[config.mk]
export PLATFORM = ihp-sg13g2
export DESIGN_NAME = imem_dmem_arbiter
export DESIGN_NICKNAME = d
export VERILOG_FILES = /design/src/rtl/imem_dmem_arbiter.sv
export SDC_FILE = /design/constraint.sdc
export NUM_CORES = 1
export LEC_CHECK = 0
export BUFFER_PORTS_ARGS = -buffer_cell sg13g2_buf_2
export CORE_ASPECT_RATIO = 0.8
export CORE_MARGIN = 20
export CORE_UTILIZATION = 33
export DETAILED_ROUTE_END_ITERATION = 16
export PLACE_DENSITY = 0.89
export SYNTH_ARGS = -nofsm -noshare
export SYNTH_HDL_FRONTEND = slang
export SYNTH_SLANG_ARGS = --single-unit
[constraint.sdc]
create_clock -name i_clk -period 2.3 [get_ports i_clk]
set_input_delay 0.46 -clock i_clk [delete_from_list [all_inputs] [get_ports i_clk]]
set_output_delay 0.46 -clock i_clk [all_outputs]
set_load 0.01 [all_outputs]
[src/rtl/imem_dmem_arbiter.sv]
// imem_dmem_arbiter
// Shares one single-port synchronous RAM between the instruction-fetch port
// and the load/store port. Data accesses normally win; a starvation counter
// forces a fetch grant once fetch has been denied MAX_WAIT cycles in a row.
// Read data comes back one cycle after the grant and is steered to the
// requester that was granted, so one access per cycle is sustained.
module imem_dmem_arbiter #(
  parameter int AW       = 32,
  parameter int DW       = 32,
  parameter int MAX_WAIT = 4
) (
  input  logic            i_clk,
  input  logic            i_rstn,
  // instruction-fetch port
  input  logic            i_if_req,
  input  logic [AW-1:0]   i_if_addr,
  output logic            o_if_gnt,
  output logic            o_if_rvalid,
  output logic [DW-1:0]   o_if_rdata,
  // load/store port
  input  logic            i_d_req,
  input  logic            i_d_wen,
  input  logic [AW-1:0]   i_d_addr,
  input  logic [DW-1:0]   i_d_wdata,
  input  logic [DW/8-1:0] i_d_be,
  output logic            o_d_gnt,
  output logic            o_d_rvalid,
  output logic [DW-1:0]   o_d_rdata,
  // unified memory macro
  output logic            o_mem_en,
  output logic            o_mem_wen,
  output logic [AW-1:0]   o_mem_addr,
  output logic [DW-1:0]   o_mem_wdata,
  output logic [DW/8-1:0] o_mem_be,
  input  logic [DW-1:0]   i_mem_rdata
);

  localparam int BW = DW / 8;

  // The counter is 4 bits wide, which bounds MAX_WAIT to 1..15.
  localparam logic [3:0] MAX_WAIT_C = 4'(MAX_WAIT);

  // Which requester owns the read data arriving this cycle.
  typedef enum logic [1:0] {
    RSP_NONE = 2'd0,
    RSP_IF   = 2'd1,
    RSP_D    = 2'd2
  } rsp_state_t;

  rsp_state_t r_state;
  rsp_state_t w_state_next;
  logic [3:0] r_starve_cnt;
  logic [3:0] w_starve_next;
  logic       w_force_if;
  logic       w_d_gnt;
  logic       w_if_gnt;

  // Grant: data wins unless fetch has waited MAX_WAIT cycles and still wants in.
  assign w_force_if = (r_starve_cnt == MAX_WAIT_C);
  assign w_d_gnt    = i_d_req & ~(w_force_if & i_if_req);
  assign w_if_gnt   = i_if_req & ~w_d_gnt;

  assign o_d_gnt    = w_d_gnt;
  assign o_if_gnt   = w_if_gnt;
  assign o_mem_en   = w_if_gnt | w_d_gnt;

  // Memory port mux: drive the granted requester's fields, zeros when idle.
  always_comb begin
    // NOTE: every output gets a default first so no path through the block
    // leaves a signal unassigned, which would otherwise infer a latch.
    o_mem_wen   = 1'b0;
    o_mem_addr  = '0;
    o_mem_wdata = '0;
    o_mem_be    = '0;
    if (w_d_gnt) begin
      o_mem_wen   = i_d_wen;
      o_mem_addr  = i_d_addr;
      o_mem_wdata = i_d_wdata;
      o_mem_be    = i_d_be;
    end else if (w_if_gnt) begin
      o_mem_addr  = i_if_addr;
      o_mem_be    = {BW{1'b1}};
    end
  end

  // Response next state: remember who gets the read data next cycle.
  always_comb begin
    w_state_next = RSP_NONE;
    if (w_if_gnt) begin
      w_state_next = RSP_IF;
    end else if (w_d_gnt && !i_d_wen) begin
      w_state_next = RSP_D;
    end
  end

  // Starvation count: grows (saturating) while fetch waits, clears otherwise.
  always_comb begin
    w_starve_next = 4'd0;
    if (i_if_req && !w_if_gnt) begin
      if (r_starve_cnt == MAX_WAIT_C) begin
        w_starve_next = r_starve_cnt;
      end else begin
        w_starve_next = r_starve_cnt + 4'd1;
      end
    end
  end

  // State register; reset drops any response still in flight.
  always_ff @(posedge i_clk or negedge i_rstn) begin
    // NOTE: sequential state uses non-blocking assignments so every register
    // samples its pre-edge inputs regardless of statement order.
    if (!i_rstn) begin
      r_state      <= RSP_NONE;
      r_starve_cnt <= 4'd0;
    end else begin
      r_state      <= w_state_next;
      r_starve_cnt <= w_starve_next;
    end
  end

  // Response steering: only the owning port sees read data, the other gets 0.
  assign o_if_rvalid = (r_state == RSP_IF);
  assign o_d_rvalid  = (r_state == RSP_D);
  assign o_if_rdata  = o_if_rvalid ? i_mem_rdata : '0;
  assign o_d_rdata   = o_d_rvalid  ? i_mem_rdata : '0;

endmodule

==> results of run 1 <==
[layout by cell type, fill, tap and decap left out, types with 2 or more instances in the layout]
cell type    n
xnor2_1      2
nor2_1       5
buf_4        3
dfrbpq_1     6
nor2b_1      3
nor3_1      34
nand2_1      3
buf_1       31
inv_1       35
a21o_1      36
and2_1      97
buf_2      274
[through the flow]
step / util [%] / power, mW / hold WS, ns / cell area [sq um] / setup slack [ns]
after global placement: 72.2 / 0.457 / 0.340 / 5030 / 0.445
after floorplan: - / 0.272 / 0.318 / 2500 / 0.768
after global routing: 72.9 / 0.568 / 0.396 / 5070 / 0.289
final: 72.9 / 0.537 / 0.368 / 5070 / 0.381
after CTS: 72.9 / 0.536 / 0.363 / 5070 / 0.393
after detailed placement: 72.2 / 0.464 / 0.354 / 5030 / 0.396
[path summary, 6_finish.rpt]
kind	end	slack [ns]	cells after the start
worst min register to register	r_starve_cnt[1]	0.37	2
max in group asynchronous	r_state[0]	1.75	1
worst max register to register	r_state[0]	1.36	3
worst min-delay path	r_starve_cnt[1]	0.37	2
worst max-delay path	o_mem_addr[20]	0.38	8
min in group asynchronous	r_starve_cnt[1]	0.53	1
[layout make-up]
type	instances	area, sq um	area share (%)
Timing Repair Buffer	305	2710	53.4
Inverter	35	191	3.76
Multi-Input combinational cell	186	1830	36.2
Sequential cell	6	294	5.79
Clock buffer	3	43.5	0.858
[registers in the layout, summed over array words and instances (netlist names)]
name and cells:
r_state 2, r_starve_cnt 4
[where the power goes]
group | internal [mW] | switching (mW)
Combinational | 0.172 | 0.147
Sequential | 0.145 | 0.00202
Clock | 0.0474 | 0.0236
Total | 0.364 | 0.173
[critical path: cells and delay by family]
kind | cells | cell delay (ns)
buffers and inverters | 4 | 0.47
AO/OA/AOI/OAI | 1 | 0.15
AND/OR/NAND/NOR | 3 | 0.38
[cell families after synthesis]
kind of cell / after synthesis
compound gates: 37
xor+xnor: 3
buf+inv: 56
flops: 6
simple gates: 146
[routing by layer]
metal	vias to the layer above	global-route usage (%)	wire length, um
Metal5	-	0	0
Metal4	0	0.117	411
Metal3	61	23.0	8200
Metal2	1138	26.2	6370
Metal1	1346	-	-
==> flow_summary.yaml, run 1 <==
logic_synthesis:
  postSynthAreaPerCell_sq_um: 10.1
  synth_area_sq_um: 2500
  synthCells: 248
  synth_cell_types: 18
  synth-compound-area-share_pct: 18.7
  synth_top_area_cell: "and2_1"
  synth_area_leaders: "and2_1 (35%), a21o_1 (18%), nor3_1 (12%)"
  synth_common_cells: "and2_1 (97), a21o_1 (36), inv_1 (35)"
  yosysWarningCount: 1
  synth-seq-area-share_pct: 11.8
  synthMuxAreaShare_pct: 0
  synth-simple-area-share_pct: 53.1
  synth_comb_area_leader: "simple AND/OR/NAND/NOR gates"
  synthXorXnorAreaFrac_pct: 1.74
  synthesis.nets: 385
  ys_ff_latch: 6
  yosysTopAreaCellShare_pct: 35.2
  post-synth-top-count-cell: "and2_1"
  ys_dominant_reg_cell: "dfrbpq_1"
global_routing:
  overflow: 0
  grt_antenna_before_repair: 0
  grt_pass1_vias: 2590
  grt_first_pass_wirelength_um: 21200
  grt_usage_pct: 12.3
  grt_max_degree: 9
power_and_ir_drop:
  power_density_nw_per_um2: 106
  vdd_drop_max_uv: 629
  cellLeakagePower_nw: 163
cts:
  root_buffer: "buf_4"
  cts_setup_buffers: 0
  cts-htree-levels: 1
  hold_buffers: 0
  cts.sinks: 6
  clock_path_buffers: 2
  cts_buffers: 3
  cts_resized: 0
  clk_latency_ns: 0.16
  cts.clk_slew.worst_paths_ns: 0.03
  cts_tree: "done"
critical_path:
  cp-start-kind: "input port"
  crit_start: "i_if_req"
  cp_max_fo: 8
  worstPathArrival_ns: 1.46
  worstPathRequired_ns: 1.84
  cp-end-kind: "output port"
  cpPeakStageDelay_ns: 0.17
  cpMaxStageDelayCell: "nor4_2"
  cp_cell_sequence: "buf_2, nand2b_1, nor4_2, nor2_1, buf_1, buf_1, a21o_1, buf_2"
  reg2reg_from: "r_starve_cnt[1]"
  path_class: "input port to output port"
drt:
  antenna_left: 0
  firstDrtPassIters: 4
  drc: 0
  via_per_inst: 4.76
  drt-initial-drc-count: 119
  wl_um: 15000
  routedWlPerCell_um: 28.0
  num_vias: 2545
placement:
  place_inst: 532
  placement.io_buffers: 274
  hpwl_um: 13900
  routabilityCongestion: 0.713
floorplan:
  io_pins: 275
  fp.dieW_um: 137
  num_tap_cells: 0
  initial_core_util_pct: 35.9
  row_count: 19
  die_area_sq_um: 16200
  coreArea_sq_um: 6960
  die_y_um: 118
cells_and_area:
  final_cells: 535
  num-fill-cells: 353
  area_growth_pct: 103
  drive_gt1_share_pct: 52.0
  diodes: 0
  nets: 674
sta:
  finClkSkew_ns: 0.000261
  final_hold_viol_count: 0
  finalCriticalPeriod_ns: 1.92
  timing.setup.tns_ns: 0
  grt_setup_unrepaired: "false"
  drv_fanout: 0
  slew_headroom_pct: 88.5
  setup_viol: 0
  min_period_over_period_pct: 83.4
  worst_pin_slew_ns: 0.288
  max_freq_mhz: 521
  drv_slew: 0
min_path:
  hold_path_class: "flop to flop"
  worstHoldStart: "r_starve_cnt[0]"
run:
  cap_violations: 0
run_status:
  status: "complete, no violations"
(Power assumes the default switching activity.)
==> inputs of run 2 (changes only) <==
--- a/config.mk
+++ b/config.mk
@@ -5,12 +5,13 @@
 export SDC_FILE = /design/constraint.sdc
 export NUM_CORES = 1
 export LEC_CHECK = 0
+export ABC_AREA = 1
 export BUFFER_PORTS_ARGS = -buffer_cell sg13g2_buf_2
 export CORE_ASPECT_RATIO = 0.8
 export CORE_MARGIN = 20
 export CORE_UTILIZATION = 33
 export DETAILED_ROUTE_END_ITERATION = 16
-export PLACE_DENSITY = 0.89
+export PLACE_DENSITY = 0.83
 export SYNTH_ARGS = -nofsm -noshare
 export SYNTH_HDL_FRONTEND = slang
 export SYNTH_SLANG_ARGS = --single-unit
==> constraint.sdc (replaced) <==
create_clock -name i_clk -period 1.8 [get_ports i_clk]
set_input_delay 0.36 -clock i_clk [delete_from_list [all_inputs] [get_ports i_clk]]
set_output_delay 0.36 -clock i_clk [all_outputs]
set_load 0.01 [all_outputs]
==> run 2 against run 1 <==
Compared with the run above:
- cell area rose by 1.6%
- via count rose by 1.2%
- critical endpoint is now o_mem_addr[1]
- power rose by 29%
- area after synthesis rose by 15%
- first-iteration DRC count fell by 4.2%
==> flow_summary.yaml, run 2 <==
floorplan:
  row_count: 21
  num_tap_cells: 0
  io_pins: 275
  die_y_um: 124
  fp.dieW_um: 144
  die_area_sq_um: 17900
  initial_core_util_pct: 34.8
  coreArea_sq_um: 8270
logic_synthesis:
  post-synth-top-count-cell: "nor2_1"
  synth_top_area_cell: "nor2_1"
  synthesis.nets: 423
  synthCells: 286
  synth_common_cells: "nor2_1 (70), inv_1 (42), nand2_1 (38)"
  synth-seq-area-share_pct: 10.2
  ys_ff_latch: 6
  postSynthAreaPerCell_sq_um: 10.1
  yosysWarningCount: 1
  yosysTopAreaCellShare_pct: 17.6
  synth_area_sq_um: 2880
  synth_area_leaders: "nor2_1 (18%), buf_16 (13%), nand2_2 (12%)"
  ys_dominant_reg_cell: "dfrbpq_1"
  synth_cell_types: 18
power_and_ir_drop:
  cellLeakagePower_nw: 225
  vdd_drop_max_uv: 1930
  power_density_nw_per_um2: 134
  total_power_mw: 0.692
drt:
  drt-initial-drc-count: 114
  topRoutingLayerUsed: "Metal5"
  metal3WireLength_um: 7000
  wl_metal2_um: 7300
  num_vias: 2575
  antenna_left: 0
  via_per_inst: 4.50
  drc: 0
  routed-wl-metal4_um: 166
  firstDrtPassIters: 4
  routedWlPerCell_um: 25.3
  wl_um: 14500
sta:
  timing.setup.tns_ns: 0
  grt_setup_unrepaired: "false"
  min_period_over_period_pct: 93.0
  worst_pin_slew_ns: 0.222
  drv_slew: 0
  drv_fanout: 0
  finalCriticalPeriod_ns: 1.67
  whs_ns: 0.272
  max_freq_mhz: 597
  setup_viol: 0
  final_hold_viol_count: 0
  slew_headroom_pct: 91.2
  finClkSkew_ns: 0.000992
cells_and_area:
  diodes: 0
  nets: 711
  drive_gt1_share_pct: 54.9
  largest_reg_flops: 4
  regMostFlops: "r_starve_cnt"
  top_regs: "r_starve_cnt x4, r_state x2"
  area_growth_pct: 78.8
  final_cell_mix: "buf_2 (276), nor2_1 (70), inv_1 (42)"
  layout_commonest_cell: "buf_2"
  num-fill-cells: 522
  post-route-util_pct: 62.3
min_path:
  hold_path_class: "flop to flop"
critical_path:
  worstSetupEndpoint: "o_mem_addr[1]"
  crit_start: "i_if_req"
  worstPathArrival_ns: 1.31
  reg2reg_from: "r_starve_cnt[0]"
  r2r.worst_path.cells: 5
  cpMaxStageDelayCell: "buf_1"
  worstPathRequired_ns: 1.44
  cp-start-kind: "input port"
  rrSetupSlack_ns: 0.94
  cpPeakStageDelay_ns: 0.17
  cp_max_fo: 8
  cp_cell_sequence: "buf_2, inv_4, nor2_2, nand3_1, nand2_2, buf_8, inv_16, buf_1, nand2_1, nand2_1, buf_2"
  cp-end-kind: "output port"
  path_class: "input port to output port"
  reg2reg_to: "r_state[1]"
cts:
  cts_setup_buffers: 0
  clock_path_buffers: 2
  root_buffer: "buf_4"
  cts_buffers: 3
  cts.clk_slew.worst_paths_ns: 0.03
  cts.sinks: 6
  cts-htree-levels: 1
  clk_latency_ns: 0.16
  hold_buffers: 0
  cts_tree: "done"
  cts_resized: 0
global_routing:
  grt_max_degree: 9
  grt_antenna_before_repair: 0
  grt_first_pass_wirelength_um: 20200
  overflow: 0
  grt_pass1_vias: 2558
  grt_usage_pct: 10.4
placement:
  hpwl_um: 13300
  routabilityCongestion: 0.688
  placement.io_buffers: 274
run_status:
  status: "complete, no violations"
run:
  cap_violations: 0
run 2: how the worst min path moves through the flow:
| stage | startpoint | end | slack (ns) | cells after the start |
|---|---|---|---|---|
| 6_report | r_starve_cnt[0] | r_starve_cnt[0] | 0.27 | 1 |
| 5_1_grt | r_starve_cnt[0] | r_starve_cnt[0] | 0.28 | 1 |
| 4_1_cts | r_starve_cnt[0] | r_starve_cnt[0] | 0.27 | 1 |
| 3_5_place_dp | r_starve_cnt[0] | r_starve_cnt[0] | 0.26 | 1 |
| 3_3_place_gp | r_starve_cnt[0] | r_starve_cnt[0] | 0.26 | 1 |
| 2_1_floorplan | r_starve_cnt[0] | r_starve_cnt[0] | 0.25 | 1 |
run 2: cells by family (layout without fill, tap and decap cells):
family	Yosys count	after routing	synth area share, %
simple gates	210	210	61.3
buf+inv	65	351	26.7
flops	6	6	10.2
compound gates	4	4	1.26
xor+xnor	1	1	0.504
run 2: layout make-up:
| type | count | area [sq um] | area share [%] |
|---|---|---|---|
| clock buffer | 3 | 43.5 | 0.845 |
| inverter | 44 | 274 | 5.32 |
| multi-input combinational | 215 | 1820 | 35.3 |
| sequential | 6 | 294 | 5.70 |
| timing repair buffer | 304 | 2720 | 52.9 |
run 2: metal layers:
| layer | track usage (%) | vias up |
|---|---|---|
| Metal2 | 24.5 | 1120 |
| Metal1 | - | 1416 |
| Metal5 | 0 | - |
| Metal4 | 0 | 2 |
| Metal3 | 18.0 | 37 |
run 2: metrics by stage:
| step | instance area, sq um | setup WS, ns | std cells |
|---|---|---|---|
| 2_1_floorplan | 2880 | 0.486 | 286 |
| 3_3_place_gp | 5110 | 0.191 | 569 |
| 3_5_place_dp | 5110 | 0.116 | 569 |
| 4_1_cts | 5150 | 0.112 | 572 |
| 5_1_grt | 5150 | 0.000550 | 572 |
| 6_report | 5150 | 0.126 | 572 |
run 2: critical path, delay by kind of cell:
kind,cells,cell delay [ns]
buffers and inverters,6,0.54
and+or+nand+nor,5,0.41
run 2: report_power, final:
group,total [mW],switching (mW),internal (mW)
Clock,0.0915,0.0308,0.0606
Combinational,0.414,0.205,0.209
Sequential,0.186,0.00126,0.185
Total,0.692,0.237,0.455
==> inputs of run 3 (changes only) <==
--- a/config.mk
+++ b/config.mk
@@ -12,6 +12,7 @@
 export CORE_UTILIZATION = 33
 export DETAILED_ROUTE_END_ITERATION = 16
 export PLACE_DENSITY = 0.83
+export REMOVE_ABC_BUFFERS = 1
 export SYNTH_ARGS = -nofsm -noshare
 export SYNTH_HDL_FRONTEND = slang
 export SYNTH_SLANG_ARGS = --single-unit
==> run 3 against run 2 <==
Compared with the run above:
- final cell count is 0.70% higher
- count of clock-buffer cells in the layout is the same
- register-to-register slack lost 0.03 ns
- power up 0.59%
- die area unchanged
- clock power shrank 4.6%
- combinational power up 2%
- worst hold slack got worse by 0.0030 ns
- sequential share of layout area decreased by 0.062 points
- wire length is 7.4% higher
- largest power group unchanged
==> flow_summary.yaml, run 3 (synthesis results as in run 2) <==
power_and_ir_drop:
  p_seq_share_pct: 26.8
  p_sw_mw: 0.237
  clkPwrFrac_pct: 12.5
  p_sw_share_pct: 34.1
  cellLeakagePower_nw: 231
  p_int_mw: 0.459
  vdd_drop_max_uv: 1690
  combPwrFrac_pct: 60.7
  power_density_nw_per_um2: 134
critical_path:
  worstPathArrival_ns: 1.30
  cpMaxStageDelayCell: "buf_1"
  cpMostUsedCell: "buf_2"
  reg2reg_from: "r_starve_cnt[0]"
  cp_cell_sequence: "buf_2, inv_4, nor2_2, nand3_1, nand2_2, buf_2, buf_1, nand3_1, nand2_1, buf_2"
  path_class: "input port to output port"
  cpPeakStageDelay_ns: 0.16
  cp-start-kind: "input port"
  rrSetupSlack_ns: 0.91
  worstPathRequired_ns: 1.44
  cp-end-kind: "output port"
  reg2reg_to: "r_state[0]"
  r2r.worst_path.cells: 6
  cp_max_fo: 7
cells_and_area:
  regMostFlops: "r_starve_cnt"
  drive_gt1_share_pct: 55.6
  layout_commonest_cell: "buf_2"
  largest_reg_flops: 4
  area_growth_pct: 80.8
  final_cell_mix: "buf_2 (279), nor2_1 (70), inv_1 (42)"
  diodes: 0
  num-fill-cells: 494
  post-route-util_pct: 63.0
  nets: 715
  top_regs: "r_starve_cnt x4, r_state x2"
sta:
  final_hold_viol_count: 0
  setup_viol: 0
  timing.setup.tns_ns: 0
  drv_fanout: 0
  grt_setup_unrepaired: "false"
  min_period_over_period_pct: 92.2
  drv_slew: 0
  worst_pin_slew_ns: 0.154
  whs_ns: 0.269
  max_freq_mhz: 602
  finClkSkew_ns: 0.0000979
  finalCriticalPeriod_ns: 1.66
  slew_headroom_pct: 93.8
global_routing:
  grt_pass1_vias: 2610
  grt_first_pass_wirelength_um: 21300
  grt_usage_pct: 11.1
  grt_antenna_before_repair: 0
  overflow: 0
  grt_max_degree: 9
drt:
  firstDrtPassIters: 4
  drc: 0
  routed-wl-metal4_um: 200
  wl_metal2_um: 7370
  via_per_inst: 4.64
  num_vias: 2671
  wl_um: 15500
  metal3WireLength_um: 7970
  drt-initial-drc-count: 96
  antenna_left: 0
  routedWlPerCell_um: 27.0
cts:
  cts_setup_buffers: 0
  clock_path_buffers: 2
  cts.sinks: 6
  hold_buffers: 0
  cts-htree-levels: 1
  root_buffer: "buf_4"
  cts_buffers: 3
  cts_tree: "done"
  cts_resized: 0
  clk_latency_ns: 0.15
  cts.clk_slew.worst_paths_ns: 0.03
placement:
  placement.io_buffers: 274
  hpwl_um: 14500
  routabilityCongestion: 0.753
floorplan:
  io_pins: 275
  die_y_um: 124
  fp.dieW_um: 144
  coreArea_sq_um: 8270
  initial_core_util_pct: 34.8
  row_count: 21
  num_tap_cells: 0
  die_area_sq_um: 17900
min_path:
  worstHoldEndpoint: "r_starve_cnt[0]"
  hold_depth: 1
  worstHoldStart: "r_starve_cnt[0]"
  hold_path_class: "flop to flop"
run:
  cap_violations: 0
run_status:
  status: "complete, no violations"
[run 3: cell count changes in the layout (fill, tap and decap cells not counted)]
cell and delta:
buf_1 -2, buf_2 +3, buf_4 +3
[run 3: area by class of cell]
| cell class | instances | area [sq um] | share of cell area [%] |
|---|---|---|---|
| Timing Repair Buffer | 308 | 2780 | 53.4 |
| Multi-Input combinational cell | 215 | 1820 | 34.9 |
| Sequential cell | 6 | 294 | 5.64 |
| Inverter | 44 | 274 | 5.26 |
| Clock buffer | 3 | 43.5 | 0.836 |
[run 3: metrics by stage]
stage	std cells	worst slack, ns	cell area (sq um)	total power, mW
finish	576	0.140	5210	0.696
global route	576	0.0497	5210	0.733
CTS	576	0.149	5210	0.697
detailed placement	573	0.153	5170	0.608
global placement	573	0.224	5170	0.598
floorplan	265	0.0912	2390	0.339
[run 3: worst max-delay path by stage]
stage,startpoint,to,slack (ns),cells past startpoint
final,i_if_req,o_mem_addr[26],0.14,10
after global placement,i_if_req,o_mem_addr[3],0.22,7
after detailed placement,i_if_req,o_mem_addr[26],0.15,10
after CTS,i_if_req,o_mem_addr[26],0.15,10
after floorplan,i_if_req,o_mem_addr[0],0.09,7
after global routing,i_if_req,o_mem_addr[26],0.05,10
[run 3: power groups by stage]
stage                     Combinational, mW  Clock (mW)  Sequential [mW]
after floorplan                       0.152           0            0.188
after global placement                0.411           0            0.188
after detailed placement              0.420           0            0.188
after CTS                             0.421      0.0896            0.186
after global routing                  0.452      0.0951            0.186
final                                 0.423      0.0873            0.186
[run 3: worst max-delay path: cells and delay by family]
family / cells / cell delay [ns]
simple gates: 5 / 0.43
buf+inv: 5 / 0.50
[run 3: metal layers]
metal	vias to the layer above	share of wire [%]	GRT usage, %
Metal5	-	0	0
Metal2	1192	47	25.3
Metal4	0	1.3	0
Metal1	1427	-	-
Metal3	52	51	19.8
